`src/rtl/my2_div_ctrl.sv`:
```
// Repeated-subtraction divider controller for the my2_fsm_dp datapath.
// Optional MY2_DIV_ZERO_DETECT_EN adds a b_zero input that short-circuits to an error completion.
module my2_div_ctrl #(
   parameter int QW       = 32,
   parameter int MAX_ITER = 65535
) (
   input  logic          CLK,
   input  logic          RST,
   input  logic          start,
`ifdef MY2_DIV_ZERO_DETECT_EN
   input  logic          b_zero,
`endif
   input  logic          x,
   output logic          s,
   output logic          we,
   output logic          busy,
   output logic          done,
   output logic          err,
   output logic [QW-1:0] quotient
);

   typedef enum logic [1:0] {IDLE, LOAD, ITER, DONE} state_t;

   localparam logic [QW-1:0] Q_ONE  = {{(QW-1){1'b0}}, 1'b1};
   localparam logic [QW-1:0] Q_LAST = QW'(MAX_ITER - 1);

   state_t state;
   logic   zero_req;

`ifdef MY2_DIV_ZERO_DETECT_EN
   assign zero_req = b_zero;
`else
   assign zero_req = 1'b0;
`endif

   // x is sampled half a cycle after the datapath's negedge write, so it is
   // stable across the ITER cycle and drives the commit directly.
   assign we = (state == LOAD) | ((state == ITER) & ~x);

   always_ff @(posedge CLK or posedge RST) begin
      if (RST) begin
         state    <= IDLE;
         s        <= 1'b0;
         busy     <= 1'b0;
         done     <= 1'b0;
         err      <= 1'b0;
         quotient <= '0;
      end else begin
         case (state)
            IDLE: begin
               if (start) begin
                  quotient <= '0;
                  err      <= 1'b0;
                  if (zero_req) begin
                     state <= DONE;
                     err   <= 1'b1;
                     done  <= 1'b1;
                     s     <= 1'b1;
                  end else begin
                     state <= LOAD;
                     busy  <= 1'b1;
                  end
               end
            end
            LOAD: begin
               state <= ITER;
               s     <= 1'b1;
            end
            ITER: begin
               if (!x) begin
                  quotient <= quotient + Q_ONE;
                  // Iteration cap doubles as the divide-by-zero escape.
                  if (quotient == Q_LAST) begin
                     err   <= 1'b1;
                     state <= DONE;
                     busy  <= 1'b0;
                     done  <= 1'b1;
                  end
               end else begin
                  state <= DONE;
                  busy  <= 1'b0;
                  done  <= 1'b1;
               end
            end
            DONE: begin
               state <= IDLE;
               done  <= 1'b0;
               s     <= 1'b0;
            end
            default: state <= IDLE;
         endcase
      end
   end

endmodule

```
`config.mk`:
```
export PLATFORM = ihp-sg13g2
export DESIGN_NAME = my2_div_ctrl
export DESIGN_NICKNAME = d
export VERILOG_FILES = /design/src/rtl/my2_div_ctrl.sv
export SDC_FILE = /design/constraint.sdc
export NUM_CORES = 1
export LEC_CHECK = 0
export ABC_CLOCK_PERIOD_IN_PS = 4200
export BUFFER_PORTS_ARGS = -buffer_cell sg13g2_buf_2
export CORE_ASPECT_RATIO = 0.75
export CORE_MARGIN = 22
export CORE_UTILIZATION = 40
export CTS_CLUSTER_DIAMETER = 200
export DETAILED_ROUTE_END_ITERATION = 10
export GPL_TIMING_DRIVEN = 0
export REMOVE_ABC_BUFFERS = 1
export SYNTH_ARGS = -nofsm -noshare
export SYNTH_HDL_FRONTEND = slang
export SYNTH_SLANG_ARGS = --single-unit
```
`constraint.sdc`:
```
create_clock -name CLK -period 4.2 [get_ports CLK]
set_clock_uncertainty 0.2 [all_clocks]
set_input_delay 0 -clock CLK [delete_from_list [all_inputs] [get_ports CLK]]
set_output_delay 0 -clock CLK [all_outputs]
set_load 0.01 [all_outputs]
```
==> metrics.log, run 1 <==
INFO  metric status = finished, final reports clean
INFO  metric clkSlewWorstSetupHoldPaths = 0.04 ns
INFO  metric cts-htree-levels = 3
INFO  metric well_tap_count = 0
INFO  metric number_of_antenna_violations_at_the_first_check_in_global_routing = 0
INFO  metric clkLatencyLatePin = ~0.23 ns
INFO  metric synthMostInstantiatedCell = dfrbpq_1
INFO  metric detailed_place_hpwl = between 5000 and 6000 microns
INFO  metric floorplan.rows = 21
INFO  metric overall_die_area = between 15000 and 20000 sq um
INFO  metric cap_viol_max_count = 0
INFO  metric slew_violations = 0
INFO  metric synth.top_cells.by_count = 38 x dfrbpq_1, 26 x nor2_1, 25 x inv_1
INFO  metric initial_core_util = about two fifths
INFO  metric max_freq = 522 MHz
INFO  metric ir_worst_vdd = ~0.0017 V
INFO  metric timing.critical_path.from_type = register
INFO  metric synth_top_cells_by_area = dfrbpq_1 52%, o21ai_1 6.0%, nor2_1 5.2%
INFO  metric timing.critical_path.from = quotient[1]
INFO  metric detail_route.wl_per_cell = ~26 microns
INFO  metric grt_first_pass_wirelength = approximately 12000 microns
INFO  metric rsz0062_at_grt = false
INFO  metric post_cts.repair.setup_buffers = 0
INFO  metric hold_depth = 2
INFO  metric overflow = 0
INFO  metric synth.yosys.seq_area_share = around half
INFO  metric slew_headroom = around 83%
INFO  metric count_of_non_filler_cells_in_the_finished_layout = 288
INFO  metric synth.yosys.warnings = 1
INFO  metric placedCellCount = between 200 and 300
INFO  metric drtPass1Iterations = 4
INFO  metric synth_seq_cells = 38
INFO  metric drive_gt1_share = 19.1%
INFO  metric drcViolationCount = 0
INFO  metric reg2regPathDepth = 5
INFO  metric worst-endpoint-arrival = between 1.5 and 2 ns
INFO  metric final_antenna_diode_count = 0
INFO  metric floorplan.die.height = roughly 130 microns
INFO  metric initialDrtViolationCount = 74
INFO  metric timing.critical_path.required = about 4 ns
INFO  metric final_net_count = approximately 290
INFO  metric area_fraction_of_the_dominant_cell_type_after_synthesis = 51.7%
INFO  metric post-route-period-util = between 40% and 50%
INFO  metric postSynthCellCount = 225
INFO  metric leakagePower = a little under 300 nW
INFO  metric drtAntennaViolNets = 0
INFO  metric worstHoldStart = s
INFO  metric setup.worst_path.class = register to register
INFO  metric timing.hold.worst.class = register to register
INFO  metric grt_start_max_net_pins = 9
INFO  metric cp_max_fo = 7
INFO  metric synth.lib_cells_used.distinct = 28
INFO  metric place_congestion = between 0.5 and 0.6
INFO  metric io-pin-count = 41
INFO  metric route.final.wire_length = 7510 microns
INFO  metric synthDominantAreaCellType = dfrbpq_1
INFO  metric tritoncts = done
INFO  metric die-width = about 150 microns
INFO  metric finalCriticalPeriod = roughly 1.9 ns
INFO  metric clock_sinks = 38
INFO  metric setup_tns = 0 ns
INFO  metric areaGrowthSynthToFinish = 17.1%
INFO  metric power_per_standard_cell_area = around 200 nW/um^2
INFO  metric grt_pass1_vias = 1860
INFO  metric netlist_area = about 3600 sq um
INFO  metric routed-via-count = 1783
INFO  metric finalHoldViolations = 0
INFO  metric clock_tree.buffer_depth = 2
INFO  metric worst_setup_path_end_kind = register
INFO  metric avgSynthCellArea = 16.0 sq um
INFO  metric track_usage = 5.54%
INFO  metric core = slightly below 9000 sq um
INFO  metric synth_ff_type = dfrbpq_1
INFO  metric post_drt_via_cell_ratio = 6.19
INFO  metric ctsRootBufferMaster = buf_4
INFO  metric timing.rr.start = quotient[1]
INFO  metric drv_fanout = 0
INFO  metric port_buffers = 40
INFO  metric slew_at_the_pin_with_the_worst_max_slew_slack = approximately 0.42 ns
INFO  metric final-setup-viol-count = 0
INFO  metric cts_made_buffers = 9
## cells by family after synthesis
family	count (synthesis)	synth area share [%]
flops	38	51.7
mux	9	4.53
buf+inv	29	4.63
simple gates	110	28.2
compound gates	35	9.36
xor+xnor	4	1.61
## layout make-up
cell class,instances,area (sq um)
sequential,38,1860
clock inverter,2,10.9
fill,516,4470
multi-input combinational,158,1570
inverter,25,136
clock buffer,9,131
timing repair buffer,56,506
## critical path: stages (launching register included)
cell,delay (ns)
dfrbpq_1,0.25
nand4_1,0.36
nor2_2,0.23
nand4_1,0.36
nor4_2,0.20
mux2_1,0.19
## cells in the final DEF (no fill, tap or decap), drive strengths merged
cell type and instances:
buf 62, and3 1, xor2 2, dfrbpq 38, and4 1, nor4 8, nand2 17, xnor2 2
nor2b 1, and2 2, a22oi 3, nor3 11, o21ai 24, nand2b 5, a21o 4, or3 3
mux2 9, dlygate4sd3 3, nand3 19, or2 1, a21oi 4, nor2 27, inv 27, nand4 14
## where the power goes
part | internal [mW] | switching (mW)
sequential | 0.536 | 0.0233
combinational | 0.0475 | 0.0775
clock | 0.0799 | 0.0849
total | 0.663 | 0.186
## metrics by stage
step                cell area (sq um)  total power [mW]  setup slack (ns)  utilization (%)  hold WS, ns
floorplan                        3570             0.630              2.46                -      -0.0892
global placement                 3940             0.680              2.02             45.3      -0.0115
detailed placement               4030             0.690              2.30             46.4     -0.00664
CTS                              4220             0.855              2.29             48.6       0.0925
global route                     4220             0.885              2.08             48.6        0.108
finish                           4220             0.849              2.28             48.6       0.0893
## worst paths after layout
check / to / slack (ns)
setup / recovery: quotient[31] / 2.28
hold / removal: s / 0.09
setup reg to reg: quotient[31] / 2.28
hold reg to reg: s / 0.09
max in group asynchronous: quotient[4] / 2.88
min in group asynchronous: quotient[23] / 0.33
## timing repair
item | CTS | global route
endpoints found under the hold margin | 16 | 0
gates resized for setup | 0 | 0
setup endpoints to repair | 0 | 0
hold buffers | 3 | 0
## sequential cells by signal, indices dropped and copies added, names as in the netlist
signal    cells
busy          1
quotient     32
err           1
s             1
done          1
state         2
## metal layers
layer | vias up | GRT usage, % | wire (microns)
Metal5 | - | 0 | 0
Metal4 | 0 | 0 | 104
Metal3 | 36 | 9.80 | 3670
Metal2 | 805 | 12.7 | 3740
Metal1 | 942 | - | -
Power figures use the tool's default switching activity.
==> run 2, diff against run 1 <==
--- a/config.mk
+++ b/config.mk
@@ -5,7 +5,7 @@
 export SDC_FILE = /design/constraint.sdc
 export NUM_CORES = 1
 export LEC_CHECK = 0
-export ABC_CLOCK_PERIOD_IN_PS = 4200
+export ABC_CLOCK_PERIOD_IN_PS = 2000
 export BUFFER_PORTS_ARGS = -buffer_cell sg13g2_buf_2
 export CORE_ASPECT_RATIO = 0.75
 export CORE_MARGIN = 22
==> constraint.sdc (replaced) <==
create_clock -name CLK -period 2 [get_ports CLK]
set_clock_uncertainty 0.2 [all_clocks]
set_input_delay 0 -clock CLK [delete_from_list [all_inputs] [get_ports CLK]]
set_output_delay 0 -clock CLK [all_outputs]
set_load 0.01 [all_outputs]
==> metrics.log, run 2 (same netlist as run 1, synthesis figures left out) <==
INFO  metric place_congestion = 0.511 (unchanged)
INFO  metric finalHoldViolations = 0 (unchanged)
INFO  metric reg2regPathDepth = 7 (was 5)
INFO  metric overflow = 0 (unchanged)
INFO  metric post_cts_resize_count = 0 (unchanged)
INFO  metric initial_core_util = 41.5% (unchanged)
INFO  metric slew_violations = 0 (unchanged)
INFO  metric largest-register = quotient (unchanged)
INFO  metric number_of_stages_on_the_worst_setup_path = 7 (was 5)
INFO  metric timing.hold.worst.class = register to register (unchanged)
INFO  metric grt_start_max_net_pins = 9 (unchanged)
INFO  metric slew_at_the_pin_with_the_worst_max_slew_slack = 0.365 ns (was 0.423 ns)
INFO  metric r2r_setup_slack = 0.24 ns (was 2.28 ns)
INFO  metric ctsRootBufferMaster = buf_4 (unchanged)
INFO  metric areaGrowthSynthToFinish = 18.9% (was 17.1%)
INFO  metric setup.worst_path.class = register to register (unchanged)
INFO  metric largest_registers = quotient: 32 flops, state: 2 flops (unchanged)
INFO  metric timing.critical_path.from_type = register (unchanged)
INFO  metric max_freq = 569 MHz (was 522 MHz)
INFO  metric initialDrtViolationCount = 65 (was 74)
INFO  metric clock_sinks = 38 (unchanged)
INFO  metric ir_worst_vdd = 0.00362 V (was 0.00172 V)
INFO  metric drtAntennaViolNets = 0 (unchanged)
INFO  metric drv_fanout = 0 (unchanged)
INFO  metric final_hold_slack = 0.0893 ns (about the same)
INFO  metric route.final.wire_length = 7600 microns (was 7510 microns)
INFO  metric cp_top_family = simple AND/OR/NAND/NOR gates (unchanged)
INFO  metric placedCellCount = 274 (unchanged)
INFO  metric overall_die_area = 19400 sq um (unchanged)
INFO  metric status = finished, final reports clean (unchanged)
INFO  metric track_usage = 5.54% (unchanged)
INFO  metric commonest_non_fill_non_tap_cell_in_the_layout = buf_2 (unchanged)
INFO  metric cts-htree-levels = 3 (unchanged)
INFO  metric drtPass1Iterations = 4 (unchanged)
INFO  metric fillers = 513 (was 516)
INFO  metric final_antenna_diode_count = 0 (unchanged)
INFO  metric post-route-worst-setup-slack = 0.243 ns (was 2.28 ns)
INFO  metric worst-endpoint-arrival = 1.67 ns (was 1.83 ns)
INFO  metric port_buffers = 40 (unchanged)
INFO  metric path_cells = nand3_1 -> nor3_2 -> buf_1 -> nand4_1 -> buf_4 -> nor4_2 -> mux2_1 (was nand4_1 -> nor2_2 -> nand4_1 -> nor4_2 -> mux2_1)
INFO  metric final-setup-viol-count = 0 (unchanged)
INFO  metric detail_route.wl_per_cell = 25.8 microns (was 26.1 microns)
INFO  metric post-route-period-util = 87.8% (was 45.6%)
INFO  metric clkSlewWorstSetupHoldPaths = 0.04 ns (about the same)
INFO  metric post_drt_via_cell_ratio = 6.17 (was 6.19)
INFO  metric final_cell_mix = 40 x buf_2, 38 x dfrbpq_1, 27 x inv_1 (unchanged)
INFO  metric routed-via-count = 1814 (was 1783)
INFO  metric worst_path_max_delay_cell = dfrbpq_1 (was nand4_1)
INFO  metric floorplan.die.height = 126 microns (unchanged)
INFO  metric leakagePower = 293 nW (was 297 nW)
INFO  metric clock_tree.buffer_depth = 2 (unchanged)
INFO  metric hold_depth = 2 (unchanged)
INFO  metric rsz0062_at_grt = false (unchanged)
INFO  metric final_net_count = 298 (was 292)
INFO  metric cp_max_fo = 8 (was 7)
INFO  metric worst_setup_path_end_kind = register (unchanged)
INFO  metric total_power = 1.78 mW (was 0.849 mW)
INFO  metric timing.critical_path.required = 1.91 ns (was 4.11 ns)
INFO  metric cts_made_buffers = 9 (unchanged)
INFO  metric final-seq-area = 1860 sq um (unchanged)
INFO  metric finalCriticalPeriod = 1.76 ns (was 1.92 ns)
INFO  metric setup_tns = 0 ns (unchanged)
INFO  metric slew_headroom = 85.4% (was 83.1%)
INFO  metric grt_first_pass_wirelength = 11900 microns (unchanged)
INFO  metric drive_gt1_share = 19.7% (was 19.1%)
INFO  metric max_stage_delay = 0.23 ns (was 0.36 ns)
INFO  metric floorplan.rows = 21 (unchanged)
INFO  metric drcViolationCount = 0 (unchanged)
INFO  metric count_of_non_filler_cells_in_the_finished_layout = 294 (was 288)
INFO  metric well_tap_count = 0 (unchanged)
INFO  metric largest_register_ffs = 32 (unchanged)
INFO  metric cap_viol_max_count = 0 (unchanged)
INFO  metric clkLatencyLatePin = 0.23 ns (about the same)
INFO  metric tritoncts = done (unchanged)
INFO  metric grt_pass1_vias = 1860 (unchanged)
INFO  metric io-pin-count = 41 (unchanged)
INFO  metric dpl_worst_slack = 0.0989 ns (was 2.30 ns)
INFO  metric number_of_antenna_violations_at_the_first_check_in_global_routing = 0 (unchanged)
INFO  metric power_per_standard_cell_area = 416 nW/um^2 (was 201 nW/um^2)
INFO  metric multi_input_logic_area = 1570 sq um (unchanged)
INFO  metric die-width = 154 microns (unchanged)
INFO  metric detailed_place_hpwl = 5850 microns (unchanged)
INFO  metric worst-path-buf-inv = 2 (was 0)
INFO  metric core = 8690 sq um (unchanged)
run 2: cell types whose count changed in the layout (fill, tap and decap cells not counted), sizes merged:
cell  previous run  this run
buf             62        68
run 2: power by group:
part / internal [mW] / switching (mW) / total, mW
logic: 0.0997 / 0.161 / 0.261
clock network: 0.168 / 0.179 / 0.347
registers: 1.13 / 0.0489 / 1.17
run 2: per-stage QoR:
stage | instance area (sq um) | utilization, %
6_report | 4290 | 49.3
5_1_grt | 4290 | 49.3
4_1_cts | 4220 | 48.6
3_5_place_dp | 4030 | 46.4
3_3_place_gp | 3940 | 45.3
2_1_floorplan | 3570 | -
run 2: tightest hold or removal path, stage by stage (launching register included):
cell      delay, ns
dfrbpq_1       0.18
inv_1          0.03
o21ai_1        0.05
run 2: cell type report:
cell class,count,area share (%)
clock buffer,9,3.05
clock inverter,2,0.254
inverter,25,3.18
multi-input combinational,158,36.7
sequential,38,43.4
timing repair buffer,62,13.3
run 2: worst paths after layout:
kind,startpoint,to
max,quotient[6],quotient[31]
min,s,s
max reg2reg,quotient[6],quotient[31]
min reg2reg,s,s
max in group asynchronous,RST,quotient[4]
min in group asynchronous,RST,quotient[23]
run 2: timing repair:
action                     CTS  global route
setup endpoints to repair    0             6
hold endpoints to repair    16             0
setup buffers                0             6
hold buffers                 3             0
run 2: metal layers:
layer	wire [microns]	up-vias	GRT usage (%)
Metal3	3710	29	9.80
Metal2	3790	831	12.7
Metal1	-	954	-
Metal5	0	-	0
Metal4	94	0	0
==> run 3, diff against run 2 <==
--- a/config.mk
+++ b/config.mk
@@ -7,12 +7,15 @@
 export LEC_CHECK = 0
 export ABC_CLOCK_PERIOD_IN_PS = 2000
 export BUFFER_PORTS_ARGS = -buffer_cell sg13g2_buf_2
+export CELL_PAD_IN_SITES_DETAIL_PLACEMENT = 1
+export CELL_PAD_IN_SITES_GLOBAL_PLACEMENT = 2
 export CORE_ASPECT_RATIO = 0.75
 export CORE_MARGIN = 22
-export CORE_UTILIZATION = 40
+export CORE_UTILIZATION = 36
 export CTS_CLUSTER_DIAMETER = 200
 export DETAILED_ROUTE_END_ITERATION = 10
 export GPL_TIMING_DRIVEN = 0
+export PLACE_DENSITY_LB_ADDON = 0.1
 export REMOVE_ABC_BUFFERS = 1
 export SYNTH_ARGS = -nofsm -noshare
 export SYNTH_HDL_FRONTEND = slang
==> metrics.log, run 3 (same netlist as run 1, synthesis figures left out) <==
INFO  metric initialDrtViolationCount = 46 (was 65)
INFO  metric detailed_place_hpwl = 6450 microns (was 5850 microns)
INFO  metric io-pin-count = 41 (unchanged)
INFO  metric number_of_antenna_violations_at_the_first_check_in_global_routing = 0 (unchanged)
INFO  metric cap_viol_max_count = 0 (unchanged)
INFO  metric largest-register = quotient (unchanged)
INFO  metric commonest_non_fill_non_tap_cell_in_the_layout = buf_2 (unchanged)
INFO  metric finalHoldViolations = 0 (unchanged)
INFO  metric slew_at_the_pin_with_the_worst_max_slew_slack = 0.393 ns (was 0.365 ns)
INFO  metric place_congestion = 0.492 (was 0.511)
INFO  metric cts-htree-levels = 3 (unchanged)
INFO  metric placedCellCount = 274 (unchanged)
INFO  metric areaGrowthSynthToFinish = 18.9% (unchanged)
INFO  metric final-seq-area = 1860 sq um (unchanged)
INFO  metric drtAntennaViolNets = 0 (unchanged)
INFO  metric initial_core_util = 37.6% (was 41.5%)
INFO  metric clkLatencyLatePin = 0.24 ns (was 0.23 ns)
INFO  metric ir_worst_vdd = 0.00709 V (was 0.00362 V)
INFO  metric global_route.usage.metal4 = 0% (unchanged)
INFO  metric largest_register_ffs = 32 (unchanged)
INFO  metric detail_route.wl_per_cell = 28.7 microns (was 25.8 microns)
INFO  metric power.combinational.fraction = 15.0% (was 14.6%)
INFO  metric worst_setup_path_end_kind = register (unchanged)
INFO  metric grt_pass1_vias = 2029 (was 1860)
INFO  metric switching_share = 22.2% (was 21.8%)
INFO  metric grt.metal2_usage = 13.9% (was 12.7%)
INFO  metric multi_input_logic_area = 1570 sq um (unchanged)
INFO  metric final_hold_slack = 0.0894 ns (was 0.0893 ns)
INFO  metric power_per_standard_cell_area = 418 nW/um^2 (was 416 nW/um^2)
INFO  metric post_drt_via_cell_ratio = 6.07 (was 6.17)
INFO  metric total_power = 1.79 mW (was 1.78 mW)
INFO  metric track_usage = 5.70% (was 5.54%)
INFO  metric ctsRootBufferMaster = buf_4 (unchanged)
INFO  metric slew_violations = 0 (unchanged)
INFO  metric largest_registers = quotient: 32 flops, state: 2 flops (unchanged)
INFO  metric floorplan.die.height = 131 microns (was 126 microns)
INFO  metric cp_max_fo = 8 (unchanged)
INFO  metric route.final.wire_length = 8430 microns (was 7600 microns)
INFO  metric final_antenna_diode_count = 0 (unchanged)
INFO  metric final_net_count = 298 (unchanged)
INFO  metric setup.worst_path.class = register to register (unchanged)
INFO  metric flop_pwr_share = 65.6% (was 65.9%)
INFO  metric leakagePower = 321 nW (was 293 nW)
INFO  metric power.switching = 0.398 mW (was 0.389 mW)
INFO  metric finalCriticalPeriod = 1.78 ns (was 1.76 ns)
INFO  metric grt_first_pass_wirelength = 13200 microns (was 11900 microns)
INFO  metric drtPass1Iterations = 4 (unchanged)
INFO  metric routed-via-count = 1785 (was 1814)
INFO  metric timing.hold.worst.class = register to register (unchanged)
INFO  metric die-width = 160 microns (was 154 microns)
INFO  metric timing.critical_path.from_type = register (unchanged)
INFO  metric floorplan.rows = 22 (was 21)
INFO  metric post-route-period-util = 89.0% (was 87.8%)
INFO  metric max_freq = 562 MHz (was 569 MHz)
INFO  metric count_of_non_filler_cells_in_the_finished_layout = 294 (unchanged)
INFO  metric layout.core_utilization = 44.7% (was 49.3%)
INFO  metric worst-endpoint-arrival = 1.70 ns (was 1.67 ns)
INFO  metric drv_fanout = 0 (unchanged)
INFO  metric drive_gt1_share = 19.7% (unchanged)
INFO  metric overall_die_area = 20800 sq um (was 19400 sq um)
INFO  metric dpl_worst_slack = -0.156 ns (was 0.0989 ns)
INFO  metric slew_headroom = 84.3% (was 85.4%)
INFO  metric post-route-worst-setup-slack = 0.220 ns (was 0.243 ns)
INFO  metric finalInstanceArea = 4290 sq um (unchanged)
INFO  metric timing.critical_path.required = 1.92 ns (was 1.91 ns)
INFO  metric power_report.internal_total = 1.39 mW (about the same)
INFO  metric clock_tree.buffer_depth = 2 (unchanged)
INFO  metric rsz0062_at_grt = false (unchanged)
INFO  metric tritoncts = done (unchanged)
INFO  metric drcViolationCount = 0 (unchanged)
INFO  metric final_cell_mix = 40 x buf_2, 38 x dfrbpq_1, 27 x inv_1 (unchanged)
INFO  metric busiest_layer = Metal2 (unchanged)
INFO  metric overflow = 0 (unchanged)
INFO  metric clkSlewWorstSetupHoldPaths = 0.04 ns (about the same)
INFO  metric port_buffers = 40 (unchanged)
INFO  metric final-setup-viol-count = 0 (unchanged)
INFO  metric fillers = 690 (was 513)
INFO  metric well_tap_count = 0 (unchanged)
INFO  metric grt_start_max_net_pins = 9 (unchanged)
INFO  metric setup_tns = 0 ns (unchanged)
INFO  metric placed_area = 4030 sq um (unchanged)
INFO  metric groute.layer.metal3.usage = 9.39% (was 9.80%)
INFO  metric post_cts_resize_count = 0 (unchanged)
INFO  metric status = finished, final reports clean (unchanged)
INFO  metric cts_made_buffers = 9 (unchanged)
INFO  metric clock_sinks = 38 (unchanged)
INFO  metric core = 9580 sq um (was 8690 sq um)
INFO  metric pwr-share-clk = 19.4% (was 19.5%)
-- run 3: cell counts in the layout (fill, tap and decap cells not counted) --
Identical to the previous run, type by type.
-- run 3: critical path, cell delays in order, from the launching register on --
cell and delay (ns):
dfrbpq_1 0.24, nand3_1 0.24, nor3_2 0.18, buf_1 0.21
nand4_1 0.13, buf_4 0.12, nor4_2 0.15, mux2_1 0.19
-- run 3: timing repair --
| item | 4_1_cts | 5_1_grt |
|---|---|---|
| setup endpoints to repair | 7 | 0 |
| setup buffers | 6 | 0 |
| hold endpoints to repair | 11 | 0 |
| hold buffers | 3 | 0 |
-- run 3: power groups by stage --
stage,registers (mW),clock network (mW),logic [mW]
floorplan,1.19,0,0.136
global placement,1.19,0,0.250
detailed placement,1.19,0,0.270
CTS,1.18,0.359,0.275
global route,1.18,0.396,0.303
finish,1.17,0.348,0.269
-- run 3: cell type report --
class / instances / area share [%]
multi-input cells: 158 / 36.7
clock inverters: 2 / 0.254
clock buffers: 9 / 3.05
flip-flops and latches: 38 / 43.4
inverters: 25 / 3.18
repair buffers: 62 / 13.3
-- run 3: final timing paths --
| check | slack, ns | cells after the start | start | to |
|---|---|---|---|---|
| min in group asynchronous | 0.32 | 4 | RST | quotient[12] |
| worst max register to register | 0.22 | 7 | quotient[5] | quotient[31] |
| worst min-delay path | 0.09 | 2 | s | s |
| max in group asynchronous | 0.88 | 5 | RST | s |
| worst min register to register | 0.09 | 2 | s | s |
| worst max-delay path | 0.22 | 7 | quotient[5] | quotient[31] |
-- run 3: layer usage --
metal   part of all wire, %  routed length, microns  vias up
Metal1                    -                       -      954
Metal2                   54                    4520      827
Metal3                   46                    3900        4
Metal4                 0.12                      10        0
Metal5                    0                       0        -
